This run uses the ASAP7 PDK with modified .lib files. The gates' delay, capacitance and power values were changed, so the results differ from those of the original ASAP7. The other PDK files (.lef, .gds, wire RC) are unchanged.

`src/rtl/serial_subtract_ctrl_if.sv`:
```
// Handshake and data bundle between an operand source / result consumer
// and the bit-serial subtracter controller.
interface serial_subtract_ctrl_if #(
   parameter int WIDTH = 8
);
   logic             in_valid;
   logic             in_ready;
   logic [WIDTH-1:0] a;
   logic [WIDTH-1:0] b;
   logic             bin;
   logic             out_valid;
   logic             out_ready;
   logic [WIDTH-1:0] diff;
   logic             bout;
   logic             zero;
   logic             busy;

   // Source/consumer side: drives operands and accepts results.
   modport master (
      output in_valid, a, b, bin, out_ready,
      input  in_ready, out_valid, diff, bout, zero, busy
   );

   // Subtracter side.
   modport slave (
      input  in_valid, a, b, bin, out_ready,
      output in_ready, out_valid, diff, bout, zero, busy
   );
endinterface

```
`src/rtl/serial_subtract_ctrl.sv`:
```
// Bit-serial subtracter: one full-subtracter cell walks the operands LSB
// first, producing diff = a - b - bin (mod 2^WIDTH) and the MSB borrow
// after WIDTH cycles. Operand accept and result delivery use valid/ready.
module serial_subtract_ctrl #(
   parameter int WIDTH = 8
) (
   input  logic                 clk,
   input  logic                 rst_n,
   serial_subtract_ctrl_if.slave bus
);

   localparam int CW = (WIDTH > 1) ? $clog2(WIDTH) : 1;
   localparam logic [CW-1:0] LAST_BIT = CW'(WIDTH - 1);

   typedef enum logic [1:0] {
      IDLE = 2'd0,
      RUN  = 2'd1,
      DONE = 2'd2
   } state_t;

   state_t           state_q, state_d;
   logic [CW-1:0]    cnt_q, cnt_d;
   logic             br_q, br_d;
   logic [WIDTH-1:0] a_q, a_d;
   logic [WIDTH-1:0] b_q, b_d;
   // Only WIDTH-1 partial bits are held; the last bit goes straight to diff.
   logic [WIDTH-2:0] res_q, res_d;
   logic [WIDTH-1:0] diff_q, diff_d;
   logic             bout_q, bout_d;
   logic             zero_q, zero_d;

   logic             d_bit;
   logic             borrow_nx;
   logic [WIDTH-1:0] full_w;

   // Next-state, datapath shifting and result capture.
   always_comb begin
      state_d   = state_q;
      cnt_d     = cnt_q;
      br_d      = br_q;
      a_d       = a_q;
      b_d       = b_q;
      res_d     = res_q;
      diff_d    = diff_q;
      bout_d    = bout_q;
      zero_d    = zero_q;

      d_bit     = a_q[0] ^ b_q[0] ^ br_q;
      borrow_nx = (~a_q[0] & b_q[0]) | (~a_q[0] & br_q) | (b_q[0] & br_q);
      full_w    = {d_bit, res_q};

      unique case (state_q)
         IDLE: begin
            if (bus.in_valid == 1'b1) begin
               a_d     = bus.a;
               b_d     = bus.b;
               br_d    = bus.bin;
               cnt_d   = '0;
               res_d   = '0;
               state_d = RUN;
            end
         end
         RUN: begin
            a_d   = a_q >> 1;
            b_d   = b_q >> 1;
            br_d  = borrow_nx;
            res_d = full_w[WIDTH-1:1];
            cnt_d = cnt_q + CW'(1);
            if (cnt_q == LAST_BIT) begin
               // Final bit: publish the complete result in the same edge.
               cnt_d   = '0;
               diff_d  = full_w;
               bout_d  = borrow_nx;
               zero_d  = (full_w == '0);
               state_d = DONE;
            end
         end
         DONE: begin
            if (bus.out_ready == 1'b1) begin
               state_d = IDLE;
            end
         end
         default: begin
            state_d = IDLE;
         end
      endcase
   end

   // State register with synchronous active-low reset.
   always_ff @(posedge clk) begin
      if (!rst_n) begin
         state_q <= IDLE;
         cnt_q   <= '0;
         br_q    <= 1'b0;
         a_q     <= '0;
         b_q     <= '0;
         res_q   <= '0;
         diff_q  <= '0;
         bout_q  <= 1'b0;
         zero_q  <= 1'b0;
      end else begin
         state_q <= state_d;
         cnt_q   <= cnt_d;
         br_q    <= br_d;
         a_q     <= a_d;
         b_q     <= b_d;
         res_q   <= res_d;
         diff_q  <= diff_d;
         bout_q  <= bout_d;
         zero_q  <= zero_d;
      end
   end

   assign bus.in_ready  = (state_q == IDLE);
   assign bus.out_valid = (state_q == DONE);
   assign bus.busy      = (state_q != IDLE);
   assign bus.diff      = diff_q;
   assign bus.bout      = bout_q;
   assign bus.zero      = zero_q;

endmodule

```
`src/flat_wrapper.sv`:
```
// flat-port wrapper written by rule: the top's interface ports become plain ports
module serial_subtract_ctrl_flat 
#(
   parameter int WIDTH = 8
)
  (clk, rst_n, bus_in_valid, bus_a, bus_b, bus_bin, bus_out_ready, bus_in_ready, bus_out_valid, bus_diff, bus_bout, bus_zero, bus_busy);
  serial_subtract_ctrl_if #(.WIDTH(WIDTH)) bus_i ();
  input  logic clk;
  input  logic rst_n;
  input wire logic [$bits(bus_i.in_valid)-1:0] bus_in_valid;
  input wire logic [$bits(bus_i.a)-1:0] bus_a;
  input wire logic [$bits(bus_i.b)-1:0] bus_b;
  input wire logic [$bits(bus_i.bin)-1:0] bus_bin;
  input wire logic [$bits(bus_i.out_ready)-1:0] bus_out_ready;
  output wire logic [$bits(bus_i.in_ready)-1:0] bus_in_ready;
  output wire logic [$bits(bus_i.out_valid)-1:0] bus_out_valid;
  output wire logic [$bits(bus_i.diff)-1:0] bus_diff;
  output wire logic [$bits(bus_i.bout)-1:0] bus_bout;
  output wire logic [$bits(bus_i.zero)-1:0] bus_zero;
  output wire logic [$bits(bus_i.busy)-1:0] bus_busy;
  assign bus_i.in_valid = bus_in_valid;
  assign bus_i.a = bus_a;
  assign bus_i.b = bus_b;
  assign bus_i.bin = bus_bin;
  assign bus_i.out_ready = bus_out_ready;
  assign bus_in_ready = bus_i.in_ready;
  assign bus_out_valid = bus_i.out_valid;
  assign bus_diff = bus_i.diff;
  assign bus_bout = bus_i.bout;
  assign bus_zero = bus_i.zero;
  assign bus_busy = bus_i.busy;
  serial_subtract_ctrl #(.WIDTH(WIDTH)) u_core (.clk(clk), .rst_n(rst_n), .bus(bus_i));
endmodule
```
`config.mk`:
```
export PLATFORM = asap7
export DESIGN_NAME = serial_subtract_ctrl_flat
export DESIGN_NICKNAME = d
export VERILOG_FILES = /design/src/rtl/serial_subtract_ctrl_if.sv /design/src/rtl/serial_subtract_ctrl.sv /design/src/flat_wrapper.sv
export SDC_FILE = /design/constraint.sdc
export NUM_CORES = 1
export LEC_CHECK = 0
export ABC_AREA = 1
export ABC_CLOCK_PERIOD_IN_PS = 256
export BUFFER_PORTS_ARGS = -buffer_cell BUFx3_ASAP7_75t_R
export CORE_ASPECT_RATIO = 0.6
export CORE_MARGIN = 2
export CORE_UTILIZATION = 40
export CORNER = TC
export CTS_CLUSTER_SIZE = 12
export DETAILED_ROUTE_END_ITERATION = 8
export MAX_ROUTING_LAYER = M5
export REMOVE_ABC_BUFFERS = 1
export SLEW_MARGIN = 20
export SYNTH_ARGS = -nofsm -noshare
export SYNTH_HDL_FRONTEND = slang
export SYNTH_SLANG_ARGS = --single-unit
export TC_NLDM_LIB_FILES = /design/modified/asap7sc7p5t_AO_RVT_TT_nldm_211120.lib /design/modified/asap7sc7p5t_INVBUF_RVT_TT_nldm_220122.lib /design/modified/asap7sc7p5t_OA_RVT_TT_nldm_211120.lib /design/modified/asap7sc7p5t_SIMPLE_RVT_TT_nldm_211120.lib /design/modified/asap7sc7p5t_SEQ_RVT_TT_nldm_220123.lib
```
`constraint.sdc`:
```
# times in ps, capacitances in fF
create_clock -name clk -period 256 [get_ports clk]
set_clock_uncertainty 5 [all_clocks]
set_input_delay 51.2 -clock clk [delete_from_list [all_inputs] [get_ports clk]]
set_output_delay 51.2 -clock clk [all_outputs]
set_load 0.5 [all_outputs]
```
`asap7_excerpts/config.mk`:
```
# Excerpt of asap7/config.mk
# A value set with ?= is a default, which the design's own settings replace.
export DONT_USE_CELLS          = *x1p*_ASAP7* *xp*_ASAP7*
export DONT_USE_CELLS          += SDF* ICG*
export MIN_ROUTING_LAYER       ?= M2
export MIN_CLK_ROUTING_LAYER   ?= M4
export MAX_ROUTING_LAYER       ?= M7
```
`asap7_excerpts/tech.lef`:
```
# Excerpt of asap7/lef/asap7_tech_1x_201209.lef
LAYER M2
  TYPE ROUTING ;
  DIRECTION HORIZONTAL ;
  WIDTH 0.018 ;
  PITCH 0.045 0.036 ;
END M2
LAYER M3
  TYPE ROUTING ;
  DIRECTION VERTICAL ;
  PITCH 0.036 ;
  WIDTH 0.018 ;
END M3
LAYER M4
  TYPE ROUTING ;
  DIRECTION HORIZONTAL ;
  PITCH 0.048 ;
  WIDTH 0.024 ;
END M4
LAYER M5
  TYPE ROUTING ;
  DIRECTION VERTICAL ;
  PITCH 0.048 ;
  WIDTH 0.024 ;
END M5
LAYER M6
  TYPE ROUTING ;
  DIRECTION HORIZONTAL ;
  PITCH 0.064 ;
  WIDTH 0.032 ;
END M6
LAYER M7
  TYPE ROUTING ;
  DIRECTION VERTICAL ;
  PITCH 0.064 ;
  WIDTH 0.032 ;
  TYPE ROUTING ;
  DIRECTION VERTICAL ;
END M7
# Excerpt of asap7/lef/asap7sc7p5t_28_R_1x_220121a.lef
SITE asap7sc7p5t
  CLASS CORE ;
  SIZE 0.054 BY 0.270 ;
END asap7sc7p5t
```
`asap7_excerpts/setRC.tcl`:
```
# Excerpt of asap7/setRC.tcl
# Resistance in kohm and capacitance in fF, per um of wire. Final timing uses extracted values instead.
set_layer_rc -layer M2 -resistance 4.62311E-02 -capacitance 1.84542E-01
set_layer_rc -layer M3 -resistance 3.63251E-02 -capacitance 1.53955E-01
set_layer_rc -layer M4 -resistance 2.03083E-02 -capacitance 1.89434E-01
set_layer_rc -layer M5 -resistance 1.93005E-02 -capacitance 1.71593E-01
set_layer_rc -layer M6 -resistance 1.18619E-02 -capacitance 1.76146E-01
set_layer_rc -layer M7 -resistance 1.25311E-02 -capacitance 1.47030E-01
set_wire_rc -signal -resistance 3.23151E-02 -capacitance 1.73323E-01
set_wire_rc -clock -resistance 5.13971E-02 -capacitance 1.44549E-01
```
`asap7_excerpts/modified/cells.lib`:
```
/* modified .lib (not the original values) */
/* Excerpt of the modified library that the flow read. Cells: for some kinds of gate, the type with
   the most instances after synthesis (run 1). Some cells of the worst setup path after synthesis
   (run 1) are included. Some of that path's arcs have their delay table, with only the index points
   near the path's slews and loads. Further tables are examples, with their first few index points
   only. Units and nominal conditions, the same in each file, are given once. Everything else is
   left out. */
/* /design/modified/asap7sc7p5t_AO_RVT_TT_nldm_211120.lib (modified) */
library (asap7sc7p5t_AO_RVT_TT_nldm_211120) {
  delay_model : table_lookup;
  capacitive_load_unit (1,ff);
  leakage_power_unit : "1pW";
  time_unit : "1ps";
  voltage_unit : "1V";
  nom_voltage : 0.7;
  lu_table_template (delay_template_7x7_x1) {
    variable_1 : input_net_transition;
    variable_2 : total_output_net_capacitance;
  }
  cell (AOI21x1_ASAP7_75t_R) {
    area : 0.11664;
    leakage_power () {
      value : 204.404;
    }
    pin (Y) {
      direction : output;
      function : "(!A1 * !B) + (!A2 * !B)";
      timing () {
        related_pin : "A1";
        timing_sense : negative_unate;
        timing_type : combinational;
        cell_rise (delay_template_7x7_x1) {
          index_1 ("5, 10");
          index_2 ("0.36, 0.72");
          values ( \
            "9.53983, 11.3239", \
            "10.996, 12.7631" \
          );
        }
      }
    }
    pin (A1) {
      direction : input;
      capacitance : 1.06802;
    }
    pin (A2) {
      direction : input;
      capacitance : 0.924757;
    }
    pin (B) {
      direction : input;
      capacitance : 1.089;
    }
  }
}
/* /design/modified/asap7sc7p5t_INVBUF_RVT_TT_nldm_220122.lib (modified) */
library (asap7sc7p5t_INVBUF_RVT_TT_nldm_211120) {
  lu_table_template (delay_template_7x7_x1) {
    variable_1 : input_net_transition;
    variable_2 : total_output_net_capacitance;
  }
  cell (BUFx12f_ASAP7_75t_R) {
    area : 0.26244;
    pin (Y) {
      direction : output;
      function : "A";
      timing () {
        related_pin : "A";
        timing_sense : positive_unate;
        timing_type : combinational;
        cell_rise (delay_template_7x7_x1) {
          index_1 ("10, 20, 40");
          index_2 ("5.76, 11.52");
          values ( \
            "23.2366, 26.7794", \
            "27.6658, 31.1916", \
            "34.3349, 37.9523" \
          );
        }
      }
    }
    pin (A) {
      direction : input;
      capacitance : 1.94459;
    }
  }
  cell (BUFx3_ASAP7_75t_R) {
    area : 0.08748;
    leakage_power () {
      value : 311.047;
    }
    pin (Y) {
      direction : output;
      function : "A";
    }
    pin (A) {
      direction : input;
      capacitance : 0.52256;
    }
  }
  cell (INVx1_ASAP7_75t_R) {
    area : 0.04374;
    leakage_power () {
      value : 149.384;
    }
    pin (Y) {
      direction : output;
      function : "!A";
    }
    pin (A) {
      direction : input;
      capacitance : 0.675722;
    }
  }
  cell (INVx4_ASAP7_75t_R) {
    area : 0.08748;
    pin (Y) {
      direction : output;
      function : "!A";
      timing () {
        related_pin : "A";
        timing_sense : negative_unate;
        timing_type : combinational;
        cell_fall (delay_template_7x7_x1) {
          index_1 ("10, 20, 40");
          index_2 ("2.88, 5.76, 11.52");
          values ( \
            "6.72827, 9.03382, 13.3257", \
            "8.81555, 11.8856, 16.6109", \
            "11.5457, 15.8386, 22.1961" \
          );
        }
      }
    }
    pin (A) {
      direction : input;
      capacitance : 2.54673;
    }
  }
  cell (INVx8_ASAP7_75t_R) {
    area : 0.1458;
    pin (Y) {
      direction : output;
      function : "!A";
      timing () {
        related_pin : "A";
        timing_sense : negative_unate;
        timing_type : combinational;
        cell_rise (delay_template_7x7_x1) {
          index_1 ("10, 20");
          index_2 ("5.76, 11.52, 23.04");
          values ( \
            "7.87559, 10.5867, 15.9513", \
            "10.3622, 13.8676, 19.4124" \
          );
        }
      }
    }
    pin (A) {
      direction : input;
      capacitance : 5.02552;
    }
  }
}
/* /design/modified/asap7sc7p5t_OA_RVT_TT_nldm_211120.lib (modified) */
library (asap7sc7p5t_OA_RVT_TT_nldm_211120) {
  lu_table_template (delay_template_7x7_x1) {
    variable_1 : input_net_transition;
    variable_2 : total_output_net_capacitance;
  }
  power_lut_template (power_template_7x7_x1) {
    variable_1 : input_transition_time;
    variable_2 : total_output_net_capacitance;
  }
  cell (OA21x2_ASAP7_75t_R) {
    area : 0.10206;
    pin (Y) {
      direction : output;
      function : "(A1 * B) + (A2 * B)";
      timing () {
        related_pin : "A1";
        timing_sense : positive_unate;
        timing_type : combinational;
        cell_fall (delay_template_7x7_x1) {
          index_1 ("10, 20");
          index_2 ("1.44, 2.88");
          values ( \
            "29.1355, 33.1686", \
            "32.0629, 36.0912" \
          );
        }
      }
    }
    pin (A1) {
      direction : input;
      capacitance : 0.637887;
    }
    pin (A2) {
      direction : input;
      capacitance : 0.672625;
    }
    pin (B) {
      direction : input;
      capacitance : 0.658552;
    }
  }
  cell (OAI21x1_ASAP7_75t_R) {
    area : 0.11664;
    leakage_power () {
      value : 367.023;
    }
    pin (Y) {
      direction : output;
      function : "(!A1 * !A2) + (!B)";
      internal_power () {
        related_pin : "B";
        when : "(!A1 * A2)";
        rise_power (power_template_7x7_x1) {
          index_1 ("5, 10");
          index_2 ("0.72, 1.44, 2.88");
          values ( \
            "0.323015, 0.326485, 0.332059", \
            "0.313606, 0.31989, 0.322173" \
          );
        }
      }
    }
    pin (A1) {
      direction : input;
      capacitance : 1.27926;
    }
    pin (A2) {
      direction : input;
      capacitance : 1.09537;
    }
    pin (B) {
      direction : input;
      capacitance : 1.43829;
    }
  }
}
/* /design/modified/asap7sc7p5t_SIMPLE_RVT_TT_nldm_211120.lib (modified) */
library (asap7sc7p5t_SIMPLE_RVT_TT_nldm_211120) {
  lu_table_template (delay_template_7x7_x1) {
    variable_1 : input_net_transition;
    variable_2 : total_output_net_capacitance;
  }
  power_lut_template (power_template_7x7_x1) {
    variable_1 : input_transition_time;
    variable_2 : total_output_net_capacitance;
  }
  cell (AND2x2_ASAP7_75t_R) {
    area : 0.08748;
    leakage_power () {
      value : 224.679;
    }
    pin (Y) {
      direction : output;
      function : "(A * B)";
      timing () {
        related_pin : "A";
        timing_sense : positive_unate;
        timing_type : combinational;
        cell_rise (delay_template_7x7_x1) {
          index_1 ("5, 10, 20");
          index_2 ("1.44, 2.88, 5.76");
          values ( \
            "22.3686, 26.4934, 33.6598", \
            "23.763, 27.8753, 35.0692", \
            "26.4204, 30.5257, 37.7013" \
          );
        }
      }
    }
    pin (A) {
      direction : input;
      capacitance : 0.405994;
    }
    pin (B) {
      direction : input;
      capacitance : 0.44211;
    }
  }
  cell (FAx1_ASAP7_75t_R) {
    area : 0.20412;
    leakage_power () {
      value : 466.816;
    }
    pin (CON) {
      direction : output;
      function : "(!A * !B) + (!A * !CI) + (!B * !CI)";
      timing () {
        related_pin : "A";
        timing_sense : negative_unate;
        timing_type : combinational;
        cell_rise (delay_template_7x7_x1) {
          index_1 ("5, 10");
          index_2 ("0.72, 1.44");
          values ( \
            "16.5149, 21.3595", \
            "17.8905, 22.7814" \
          );
        }
      }
    }
    pin (SN) {
      direction : output;
      function : "(A * B * !CI) + (A * !B * CI) + (!A * B * CI) + (!A * !B * !CI)";
    }
    pin (A) {
      direction : input;
      capacitance : 1.80869;
    }
    pin (B) {
      direction : input;
      capacitance : 1.97674;
    }
    pin (CI) {
      direction : input;
      capacitance : 1.47952;
    }
  }
  cell (NAND2x1_ASAP7_75t_R) {
    area : 0.08748;
    leakage_power () {
      value : 125.905;
    }
    pin (Y) {
      direction : output;
      function : "(!A) + (!B)";
      timing () {
        related_pin : "A";
        timing_sense : negative_unate;
        timing_type : combinational;
        cell_rise (delay_template_7x7_x1) {
          index_1 ("5, 10");
          index_2 ("0.72, 1.44");
          values ( \
            "8.40545, 10.8065", \
            "9.79493, 12.2747" \
          );
        }
      }
      internal_power () {
        related_pin : "B";
        rise_power (power_template_7x7_x1) {
          index_1 ("5, 10, 20");
          index_2 ("0.72, 1.44, 2.88");
          values ( \
            "0.207468, 0.215721, 0.222405", \
            "0.199306, 0.205772, 0.213251", \
            "0.191231, 0.196151, 0.203604" \
          );
        }
      }
    }
    pin (A) {
      direction : input;
      capacitance : 0.821852;
    }
    pin (B) {
      direction : input;
      capacitance : 0.821975;
    }
  }
  cell (NOR2x1_ASAP7_75t_R) {
    area : 0.08748;
    leakage_power () {
      value : 237.161;
    }
    pin (Y) {
      direction : output;
      function : "(!A * !B)";
      timing () {
        related_pin : "A";
        timing_sense : negative_unate;
        timing_type : combinational;
        cell_rise (delay_template_7x7_x1) {
          index_1 ("10, 20");
          index_2 ("0.72, 1.44");
          values ( \
            "9.93105, 12.535", \
            "12.1294, 15.0269" \
          );
        }
        cell_fall (delay_template_7x7_x1) {
          index_1 ("10, 20");
          index_2 ("0.72, 1.44, 2.88");
          values ( \
            "9.43146, 11.6544, 15.9435", \
            "12.2949, 14.7841, 19.1675" \
          );
        }
      }
    }
    pin (A) {
      direction : input;
      capacitance : 1.1816;
    }
    pin (B) {
      direction : input;
      capacitance : 1.20027;
    }
  }
}
/* /design/modified/asap7sc7p5t_SEQ_RVT_TT_nldm_220123.lib (modified) */
library (asap7sc7p5t_SEQ_RVT_TT_nldm_220123) {
  lu_table_template (delay_template_7x7) {
    variable_1 : input_net_transition;
    variable_2 : total_output_net_capacitance;
  }
  power_lut_template (passive_power_template_7x1) {
    variable_1 : input_transition_time;
  }
  cell (DFFHQNx1_ASAP7_75t_R) {
    area : 0.2916;
    leakage_power () {
      value : 372.174;
    }
    pin (QN) {
      direction : output;
      function : "IQN";
      timing () {
        related_pin : "CLK";
        timing_sense : non_unate;
        timing_type : rising_edge;
        cell_rise (delay_template_7x7) {
          index_1 ("5, 10");
          index_2 ("2.88, 5.76, 11.52");
          values ( \
            "44.7712, 54.7519, 72.4779", \
            "46.0709, 56.0502, 73.7763" \
          );
        }
      }
    }
    pin (CLK) {
      direction : input;
      capacitance : 0.59342;
      internal_power () {
        when : "(!D * !QN)";
        fall_power (passive_power_template_7x1) {
          index_1 ("5, 10");
          values ( \
            "0.550884, 0.547589" \
          );
        }
      }
    }
    pin (D) {
      direction : input;
      capacitance : 0.698528;
    }
    ff (IQN,IQNN) {
      clocked_on : "CLK";
      next_state : "!D";
    }
  }
}
```
The following results are with the modified .lib, not the original.
Cells and area after synthesis (run 1), for the excerpt's cell types --
Instances and area:
- NAND2x1 | count 60, area of all instances 5.249 sq um
- INVx1 | count 49, area of all instances 2.143 sq um
- DFFHQNx1 | count 39, area of all instances 11.372 sq um
- NOR2x1 | count 36, area of all instances 3.149 sq um
- OAI21x1 | count 30, area of all instances 3.499 sq um
- AOI21x1 | count 20, area of all instances 2.333 sq um
- BUFx3 | count 5, area of all instances 0.437 sq um
- BUFx12f | count 3, area of all instances 0.787 sq um
- OA21x2 | count 3, area of all instances 0.306 sq um
- AND2x2 | count 2, area of all instances 0.175 sq um
- FAx1 | count 1, area of all instances 0.204 sq um
- INVx8 | count 1, area of all instances 0.146 sq um
- INVx4 | count 1, area of all instances 0.087 sq um
- types not in the excerpt (9) | count 15, area of all instances 2.245 sq um
- total | count 265, area of all instances 32.134 sq um

Slew, load and delay along the worst setup path after synthesis (run 1) --
OpenSTA, ideal clock, no wires.
Launch: path kind register to register, clock arrival at the launching flip-flop 0.0 ps
Arc by arc:
- DFFHQNx1 | arc CLK->QN, edges rise->rise, input transition 0.0 ps, load capacitance 3.37 fF, arc delay 45.2 ps, arrival at the output 45.2 ps
- INVx4 | arc A->Y, edges rise->fall, input transition 30.9 ps, load capacitance 3.53 fF, arc delay 11.1 ps, arrival at the output 56.3 ps
- OA21x2 | arc A1->Y, edges fall->fall, input transition 12.0 ps, load capacitance 1.94 fF, arc delay 31.1 ps, arrival at the output 87.4 ps
- BUFx12f | arc A->Y, edges fall->fall, input transition 15.1 ps, load capacitance 14.36 fF, arc delay 31.9 ps, arrival at the output 119.3 ps
- INVx8 | arc A->Y, edges fall->rise, input transition 19.3 ps, load capacitance 7.99 fF, arc delay 11.5 ps, arrival at the output 130.8 ps
- BUFx12f | arc A->Y, edges rise->rise, input transition 13.1 ps, load capacitance 11.37 fF, arc delay 28.1 ps, arrival at the output 158.9 ps
- NOR2x1 | arc A->Y, edges rise->fall, input transition 19.0 ps, load capacitance 1.18 fF, arc delay 13.6 ps, arrival at the output 172.5 ps
- NOR2x1 | arc A->Y, edges fall->rise, input transition 14.0 ps, load capacitance 0.70 fF, arc delay 10.7 ps, arrival at the output 183.2 ps
At the end point: data arrival time 183.2 ps, data required time 235.6 ps, path slack 52.4 ps

The following results are with the modified .lib, not the original.
==> impl_metrics.tcl, run 1 <==
set metrics [dict create \
    status "completed" \
    cp-end-kind "primary output" \
    timing_hold_violations_final 0 \
    routabilityCongestion 0.578 \
    synth.ff_latch_count 39 \
    global_route_congestion_overflow_total 0 \
    power.static_leakage_nw 55.4 \
    worst_ep_required_time_ps 200 \
    viasPerCell 5.36 \
    max_cap_violations 0 \
    clk_latency_ps 81 \
    wl_m3_um 188 \
    setup_slack_ps 10.1 \
    firstDrtPassIters 2 \
    clkTransAtPathRegs_ps 40 \
    postCtsResizedCells 0 \
    die_y_um 10.9 \
    m2Wirelength_um 244 \
    postSynthAreaPerCell_sq_um 0.121 \
    grt_start_max_net_pins 26 \
    rsz0062_at_grt "false" \
    grtUsageTotal 0.0484 \
    maximum_clock_frequency_ghz 4.07 \
    cellPowerDensity_nw_per_um2 11400 \
    antenna_violating_nets_post_route 0 \
    tritoncts "built" \
    io_buffers 33 \
    synth_top_cell_area_share 0.354 \
    drcViolationCount 0 \
    die-width_um 15.6 \
    final_area_sq_um 36.1 \
    layout.filler_cells 456 \
    setup_total_negative_slack_ps 0 \
    dpl_cell_area_sq_um 35.0 \
    worstSetupPathType "flop to primary output" \
    syn-instance-count 265 \
    clock_tree.buffer_depth 2 \
    number_of_global_route_vias_before_repair 1858 \
    min_period_over_period 0.961 \
    timing_max_transition_violations_final 0 \
    min_path_type "primary input to flop" \
    post_route_cells_drive_above_1_share 0.201 \
    tightest_slew_ps 99.0 \
    synth.distinct_cells 22 \
    floorplan.initialDensity 0.414 \
    hpwl_after_dpl_um 386 \
    worst_ir_drop_vdd_mv 3.02 \
    worstRegToRegCells 6 \
    num_vias 1891 \
    synth_area_leaders "DFFHQNx1_ASAP7_75t_R, NAND2x1_ASAP7_75t_R, OAI21x1_ASAP7_75t_R" \
    synthFlopType "DFFHQNx1_ASAP7_75t_R" \
    hold_depth 5 \
    timing.max_slew.rel_slack 0.691 \
    pin_count 34 \
    drt_first_iter_violations 40 \
    dr_wl_m4_um 34 \
    antenna-diode-count 0 \
    period_needed_ps 246 \
    core.rowCount 25 \
    grt_first_pass_wirelength_um 833 \
    htree_levels 2 \
    design_power_total_mw 0.413 \
    post-place-ws_ps 35.1 \
    worstSetupStartpointType "flop" \
    worst-endpoint-arrival_ps 190 \
    synthArstFlopShare 0 \
    post-synth-top-count-cell "NAND2x1_ASAP7_75t_R" \
    post_drt_wl_per_cell_um 1.39 \
    path_max_fanout 4 \
    synthToLayoutAreaGrowth_pct 12.4 \
    cts_root_buf "BUFx4_ASAP7_75t_R" \
    die_area_sq_um 170 \
    placeableCoreArea_sq_um 77.6 \
    netlist_top_cells_count "NAND2x1_ASAP7_75t_R, INVx1_ASAP7_75t_R, DFFHQNx1_ASAP7_75t_R" \
    design.final.nets 324 \
    synth-seq-area-share 0.354 \
    synthDominantAreaCellType "DFFHQNx1_ASAP7_75t_R" \
    yosys_warnings 1 \
    finalSetupViolCount 0 \
    cts_inserted_buffers 5 \
    detail_route.wirelength_um 492 \
    post_synth_instance_area_sq_um 32.1 \
    cts_num_sinks 39 \
]
metal layers:
| metal | up-vias | global-route usage | share of wire |
|---|---|---|---|
| M7 | - | - | 0 |
| M6 | 0 | - | 0 |
| M2 | 954 | 0.0926 | 0.50 |
| M3 | 55 | 0.0575 | 0.38 |
| M5 | 0 | 0.0127 | 0.049 |
| M4 | 22 | 0.0211 | 0.069 |
| M1 | 860 | - | - |
area by class of cell:
class / instances / area [sq um] / share of cell area
Clock buffer: 5 / 0.510 / 0.0141
Clock inverter: 3 / 0.277 / 0.00767
Sequential cell: 39 / 11.4 / 0.315
Multi-Input combinational cell: 160 / 16.0 / 0.442
Tap cell: 50 / 1.46 / 0.0404
Inverter: 52 / 2.43 / 0.0674
Timing Repair Buffer: 44 / 4.10 / 0.113
stage by stage:
stage | hold WS [ps] | instances | utilization
6_report | 7.62 | 353 | 0.465
5_1_grt | 6.72 | 353 | 0.465
4_1_cts | 6.72 | 352 | 0.464
3_5_place_dp | 47.1 | 341 | 0.451
3_3_place_gp | 46.4 | 341 | 0.451
2_1_floorplan | 44.9 | 251 | -
layout by cell type, fill, tap and decap left out:
cell type / count
OA21x2_ASAP7_75t_R: 3
AOI21x1_ASAP7_75t_R: 20
INVx1_ASAP7_75t_R: 49
FAx1_ASAP7_75t_R: 1
INVx4_ASAP7_75t_R: 3
INVx5_ASAP7_75t_R: 1
BUFx6f_ASAP7_75t_R: 5
NAND2x2_ASAP7_75t_R: 1
INVx2_ASAP7_75t_R: 1
BUFx2_ASAP7_75t_R: 3
AND2x2_ASAP7_75t_R: 2
AO21x1_ASAP7_75t_R: 3
NAND3x1_ASAP7_75t_R: 4
BUFx4_ASAP7_75t_R: 5
NAND2x1_ASAP7_75t_R: 60
BUFx3_ASAP7_75t_R: 36
NOR2x1_ASAP7_75t_R: 36
OAI21x1_ASAP7_75t_R: 30
DFFHQNx1_ASAP7_75t_R: 39
INVx8_ASAP7_75t_R: 1
flip-flops by register name, summed over array words and instances (netlist names):
register,count
u_core.a_q,8
u_core.b_q,8
u_core.bus.diff,8
u_core.res_q,7
u_core.cnt_q,3
u_core.state_q,2
u_core.br_q,1
u_core.bus.bout,1
u_core.bus.zero,1
kinds of logic (layout without fill, tap and decap cells):
logic type | count (synthesis) | after routing | synth area share
compound gates | 56 | 56 | 0.199
fa+ha+maj | 1 | 1 | 0.00635
buf+inv | 66 | 104 | 0.149
flops | 39 | 39 | 0.354
simple gates | 103 | 103 | 0.291
path summary, 6_finish.rpt:
check                           from            endpoint  slack (ps)
hold reg to reg   u_core.bus.diff[7]  u_core.bus.diff[7]          45
setup / recovery   u_core.state_q[1]        bus_in_ready          10
hold / removal              bus_b[3]       u_core.b_q[3]           8
setup reg to reg   u_core.state_q[1]  u_core.bus.diff[3]          18
report_power, final:
part	internal, mW	switching, mW	leakage, nW	total [mW]
sequential	0.182	0.00673	14.1	0.189
clock	0.0570	0.0775	1.88	0.134
combinational	0.0380	0.0521	39.5	0.0901
total	0.277	0.136	55.4	0.413
worst max-delay path: stages (launching register included):
cell	delay (ps)
DFFHQNx1_ASAP7_75t_R	55
NAND2x1_ASAP7_75t_R	20
INVx1_ASAP7_75t_R	10
BUFx3_ASAP7_75t_R	24
what timing repair did:
| action | 4_1_cts | 5_1_grt |
|---|---|---|
| endpoints found under the hold margin | 5 | 0 |
| endpoints found under the setup margin | 0 | 1 |
| setup buffers | 0 | 1 |
| hold buffers | 3 | 0 |
Power figures use the tool's default switching activity.
==> run 2: changes to the inputs <==
Settings changed: ABC_CLOCK_PERIOD_IN_PS 256 to 310.
Clock period 256 ps to 310 ps, I/O delays scaled along.
The following results are with the modified .lib, not the original.
==> run 2 against run 1 <==
Setup slack better by 40 ps. Cell area is 2.2% lower. Cell count is 2.0% lower. Routed wire length is 0.81% lower. Register-to-register slack better by 50 ps.
==> impl_metrics.tcl, run 2 (synthesis results as in run 1) <==
set metrics [dict create \
    timing.max_slew.rel_slack 0.674 \
    die_area_sq_um 170 \
    die_y_um 10.9 \
    firstDrtPassIters 2 \
    clkTransAtPathRegs_ps 38 \
    worstReg2RegStart "u_core.state_q[0]" \
    cts_num_sinks 39 \
    drt_first_iter_violations 21 \
    design.final.nets 317 \
    floorplan.initialDensity 0.414 \
    cp_cell_sequence "NAND2x1 -> INVx1 -> BUFx3" \
    timing_max_transition_violations_final 0 \
    viasPerCell 5.44 \
    slowest_stage "DFFHQNx1_ASAP7_75t_R" \
    tritoncts "built" \
    die-width_um 15.6 \
    post-place-cells 338 \
    worstRegToRegCells 5 \
    holdWs_ps 4.66 \
    finalNonFillerCells 346 \
    htree_levels 2 \
    clk_latency_ps 80 \
    crit_buf_inv 2 \
    tightest_slew_ps 104 \
    postCtsSetupBuffers 0 \
    power.static_leakage_nw 53.5 \
    hold_depth 3 \
    min_period_over_period 0.839 \
    detail_route.wirelength_um 488 \
    layout.cells.most_common "NAND2x1_ASAP7_75t_R" \
    placeableCoreArea_sq_um 77.6 \
    global_route_congestion_overflow_total 0 \
    rsz0062_at_grt "false" \
    max_cap_violations 0 \
    cts_root_buf "BUFx4_ASAP7_75t_R" \
    worst_ir_drop_vdd_mv 2.42 \
    post_route_cells_drive_above_1_share 0.182 \
    cp-end-kind "primary output" \
    post_drt_wl_per_cell_um 1.41 \
    status "completed" \
    min_path_type "primary input to flop" \
    antenna_violating_nets_post_route 0 \
    grt_start_max_net_pins 26 \
    hpwl_after_dpl_um 376 \
    cellPowerDensity_nw_per_um2 9410 \
    worstSetupPathType "flop to primary output" \
    worst_hold_path.endpoint "u_core.a_q[7]" \
    grt_first_pass_wirelength_um 832 \
    most-common-layout-cells "NAND2x1_ASAP7_75t_R, INVx1_ASAP7_75t_R, DFFHQNx1_ASAP7_75t_R" \
    postCtsHoldBufs 0 \
    worst_hold_startpoint "bus_a[7]" \
    finalSetupViolCount 0 \
    core.rowCount 25 \
    num_vias 1883 \
    worst_path_largest_cell_delay_ps 57 \
    grtUsageTotal 0.0480 \
    worstSetupStartpointType "flop" \
    number_of_global_route_vias_before_repair 1881 \
    worst_ep_required_time_ps 243 \
    setup_total_negative_slack_ps 0 \
    cts_inserted_buffers 5 \
    postCtsResizedCells 0 \
    ff2ff_setup_slack_ps 68 \
    path_max_fanout 4 \
    crit_family "flip-flops" \
    maximum_clock_frequency_ghz 3.85 \
    clock_tree.buffer_depth 2 \
    period_needed_ps 260 \
    synthToLayoutAreaGrowth_pct 9.89 \
    io_buffers 33 \
    pin_count 34 \
    worst-endpoint-arrival_ps 193 \
    crit-reg2reg-capture "u_core.br_q" \
    drcViolationCount 0 \
    antenna-diode-count 0 \
    timing_hold_violations_final 0 \
    routabilityCongestion 0.595 \
]
-- run 2: cell types whose count changed in the layout (fill, tap and decap cells not counted), sizes merged --
| cell | before | now |
|---|---|---|
| BUF | 49 | 42 |
-- run 2: area by class of cell --
| class | instances | area (sq um) |
|---|---|---|
| clock buffer | 5 | 0.510 |
| clock inverter | 3 | 0.219 |
| multi-input combinational | 160 | 16.0 |
| tap | 50 | 1.46 |
| fill | 420 | 42.3 |
| sequential | 39 | 11.4 |
| timing repair buffer | 37 | 3.35 |
| inverter | 52 | 2.43 |
-- run 2: worst min-delay path: stages --
cell                 delay, ps
BUFx3_ASAP7_75t_R           19
NAND2x1_ASAP7_75t_R         10
AOI21x1_ASAP7_75t_R         12
-- run 2: worst max path at each step --
stage / startpoint / slack [ps] / to / depth (start not counted)
after floorplan: u_core.state_q[0] / 17 / u_core.bus.zero / 6
after CTS: u_core.state_q[1] / 48 / bus_in_ready / 3
after global placement: bus_in_valid / 49 / u_core.b_q[1] / 5
after global routing: u_core.state_q[1] / 40 / bus_in_ready / 3
after detailed placement: bus_in_valid / 47 / u_core.b_q[2] / 5
final: u_core.state_q[1] / 50 / bus_in_ready / 3
-- run 2: report_power, final --
group / switching [mW] / internal, mW
Clock: 0.0600 / 0.0456
Combinational: 0.0425 / 0.0284
Sequential: 0.00564 / 0.150
-- run 2: layer usage --
layer,share of wire,vias to the layer above,wire [um],global-route usage
M1,-,846,-,-
M2,0.49,962,239,0.0875
M3,0.38,52,183,0.0582
M4,0.082,23,40,0.0229
M5,0.051,0,25,0.0139
M6,0,0,0,-
M7,0,-,0,-
-- run 2: through the flow --
stage               cell area (sq um)  setup slack (ps)  power, mW   util
floorplan                        29.8              17.0      0.216      -
global placement                 34.6              49.0      0.234  0.445
detailed placement               34.6              47.1      0.234  0.445
CTS                              35.3              47.8      0.336  0.455
global route                     35.3              40.3      0.343  0.455
finish                           35.3              50.0      0.332  0.455
==> run 3: changes to the inputs <==
Settings changed: ABC_AREA 1 to 0, ABC_CLOCK_PERIOD_IN_PS 310 to 220.
Clock period 310 ps to 220 ps, I/O delays scaled along.
The following results are with the modified .lib, not the original.
==> run 3 against run 2 <==
Sequential power increased by 40%. Flip-flop and latch count unchanged. Highest routed layer unchanged. Combinational power increased by 44%. Cell count decreased by 11%. Clock power increased by 25%. Critical endpoint is now bus_busy. Global-route usage increased by 0.29 points. Utilization increased by 10 points. Critical path depth increased by 1. The flow now finishes with violations (negative setup slack). Synthesized cell count decreased by 25%. Register-to-register slack got worse by 110 ps.
==> impl_metrics.tcl, run 3 <==
set metrics [dict create \
    cp_cell_sequence "BUFx6f -> AND2x4 -> INVx2 -> BUFx6f" \
    io_buffers 33 \
    timing.max_slew.rel_slack 0.788 \
    post-synth-top-count-cell "DFFHQNx1_ASAP7_75t_R" \
    worstSetupStartpointType "flop" \
    postSynthAreaPerCell_sq_um 0.134 \
    worst_ep_required_time_ps 171 \
    finalSetupViolCount 39 \
    most-common-layout-cells "BUFx3_ASAP7_75t_R, DFFHQNx1_ASAP7_75t_R, AND2x2_ASAP7_75t_R" \
    cts_num_sinks 39 \
    period_needed_ps 262 \
    design.final.nets 286 \
    die-width_um 14.6 \
    cts_inserted_buffers 5 \
    cts_root_buf "BUFx2_ASAP7_75t_R" \
    m2Wirelength_um 228 \
    worst-endpoint-arrival_ps 213 \
    synth-seq-area-share 0.424 \
    yosys_warnings 1 \
    worst_ir_drop_vdd_mv 6.33 \
    synthDominantAreaCellType "DFFHQNx1_ASAP7_75t_R" \
    syn-instance-count 200 \
    post_route_cells_drive_above_1_share 0.547 \
    clock_tree.buffer_depth 2 \
    status "finished, violations left" \
    failed_checks "negative setup slack" \
    detail_route.wirelength_um 496 \
    synth_top_cell_area_share 0.424 \
    number_of_global_route_vias_before_repair 1673 \
    timing_max_transition_violations_final 0 \
    worstSetupPathType "flop to primary output" \
    synthFlopType "DFFHQNx1_ASAP7_75t_R" \
    synthArstFlopShare 0 \
    clkTransAtPathRegs_ps 67 \
    path_max_fanout 4 \
    min_period_over_period 1.19 \
    rsz0062_at_grt "true" \
    placeableCoreArea_sq_um 62.2 \
    synth.ff_latch_count 39 \
    drcViolationCount 0 \
    antenna_violating_nets_post_route 0 \
    timing_hold_violations_final 0 \
    routabilityCongestion 0.558 \
    netlist_top_cells_count "DFFHQNx1_ASAP7_75t_R, AND2x2_ASAP7_75t_R, NAND2x1_ASAP7_75t_R" \
    worst_path_largest_cell_delay_ps 52 \
    internal_power_mw 0.318 \
    slowest_stage "DFFHQNx1_ASAP7_75t_R" \
    crit_family "buffers and inverters" \
    layout.cells.most_common "BUFx3_ASAP7_75t_R" \
    total_switching_power_mw 0.136 \
    combPwrFrac 0.226 \
    power.static_leakage_nw 64.5 \
    post_drt_wl_per_cell_um 1.61 \
    floorplan.initialDensity 0.431 \
    path_common_cell "BUFx6f_ASAP7_75t_R" \
    power_frac_seq 0.481 \
    min_path_type "primary input to flop" \
    crit_buf_inv 3 \
    pin_count 34 \
    clock_network_power_share 0.293 \
    viasPerCell 6.07 \
    tightest_slew_ps 67.8 \
    post_synth_instance_area_sq_um 26.8 \
    drt_first_iter_violations 31 \
    htree_levels 2 \
    final_core_utilization 0.557 \
    dr_wl_m4_um 38 \
    die_y_um 10.3 \
    grtUsageTotal 0.0509 \
    synth.distinct_cells 21 \
    grt_first_pass_wirelength_um 784 \
    maxUsedRoutingLayer "M5" \
    core.rowCount 22 \
    setup_slack_ps -42.1 \
    setup_total_negative_slack_ps -1178 \
    maximum_clock_frequency_ghz 3.82 \
    tritoncts "built" \
    global_route_congestion_overflow_total 0 \
    firstDrtPassIters 2 \
    antenna-diode-count 0 \
    die_area_sq_um 151 \
    switching_share 0.300 \
    grt_start_max_net_pins 22 \
    max_cap_violations 0 \
    synth_area_leaders "DFFHQNx1_ASAP7_75t_R, OA211x2_ASAP7_75t_R, AND2x2_ASAP7_75t_R" \
    hpwl_after_dpl_um 356 \
    clk_latency_ps 81 \
    cellPowerDensity_nw_per_um2 13100 \
    wl_m3_um 201 \
    synthToLayoutAreaGrowth_pct 29.2 \
    num_vias 1875 \
    cp-end-kind "primary output" \
]
-- run 3: cell types whose count changed after synthesis, moves of 4 or more --
cell                 change
OA21x2_ASAP7_75t_R       +7
AND2x2_ASAP7_75t_R      +26
OAI22x1_ASAP7_75t_R      +7
OA211x2_ASAP7_75t_R     +22
AND3x1_ASAP7_75t_R       +5
AND4x1_ASAP7_75t_R       +4
NAND2x1_ASAP7_75t_R     -36
INVx1_ASAP7_75t_R       -28
OAI21x1_ASAP7_75t_R     -14
NAND3x1_ASAP7_75t_R      -4
BUFx2_ASAP7_75t_R        +5
AOI21x1_ASAP7_75t_R     -20
NOR2x1_ASAP7_75t_R      -33
-- run 3: cells by family after synthesis --
| family | share of synthesized area |
|---|---|
| simple gates | 0.215 |
| compound gates | 0.257 |
| flops | 0.424 |
| buf+inv | 0.0968 |
| fa+ha+maj | 0.00761 |
-- run 3: power groups by stage --
stage                     clock network [mW]  logic (mW)  registers (mW)
after detailed placement                   0      0.0900           0.227
after global placement                     0      0.0900           0.227
final                                  0.133       0.102           0.218
after floorplan                            0      0.0549           0.227
after global routing                   0.141       0.106           0.219
after CTS                              0.134      0.0977           0.218
-- run 3: path summary, 6_finish.rpt --
kind	start	end	slack, ps	cells after the start
max	u_core.state_q[1]	bus_busy	-42	4
min	bus_b[7]	u_core.b_q[7]	5	3
max reg2reg	u_core.state_q[0]	u_core.br_q	-40	7
min reg2reg	u_core.b_q[1]	u_core.b_q[0]	53	2
-- run 3: repair_timing --
| item | 4_1_cts | 5_1_grt |
|---|---|---|
| setup buffers | 5 | 8 |
| hold endpoints to repair | 2 | 1 |
| pin swaps | 2 | 16 |
| hold buffers | 1 | 1 |
| gates resized for setup | 12 | 14 |
| setup endpoints to repair | 6 | 40 |
| gates cloned | 1 | 2 |
-- run 3: worst min-delay path, stage by stage --
cell,delay (ps)
BUFx3_ASAP7_75t_R,18
AO32x1_ASAP7_75t_R,26
AND2x2_ASAP7_75t_R,21
-- run 3: area by class of cell --
class                           count  area, sq um
Clock buffer                        5        0.365
Sequential cell                    39         11.4
Fill cell                         327         27.6
Tap cell                           44         1.28
Inverter                           22         1.08
Clock inverter                      3        0.277
Timing Repair Buffer               71         7.29
Multi-Input combinational cell    125         13.0
-- run 3: per-stage QoR --
step / hold slack, ps / area, sq um / instances / power [mW] / setup WS (ps)
after floorplan: 45.5 / 25.2 / 186 / 0.282 / -63.8
after global placement: 63.4 / 31.5 / 283 / 0.317 / 1.74
after detailed placement: 63.7 / 31.5 / 283 / 0.317 / 0.138
after CTS: 3.97 / 33.2 / 298 / 0.451 / -43.6
after global routing: 0.537 / 34.6 / 309 / 0.466 / -51.9
final: 4.98 / 34.6 / 309 / 0.454 / -42.1
-- run 3: routing by layer --
layer,vias to the layer above,global-route usage
M5,0,0.0197
M6,0,-
M7,-,-
M3,64,0.0600
M1,796,-
M2,993,0.0943
M4,22,0.0202
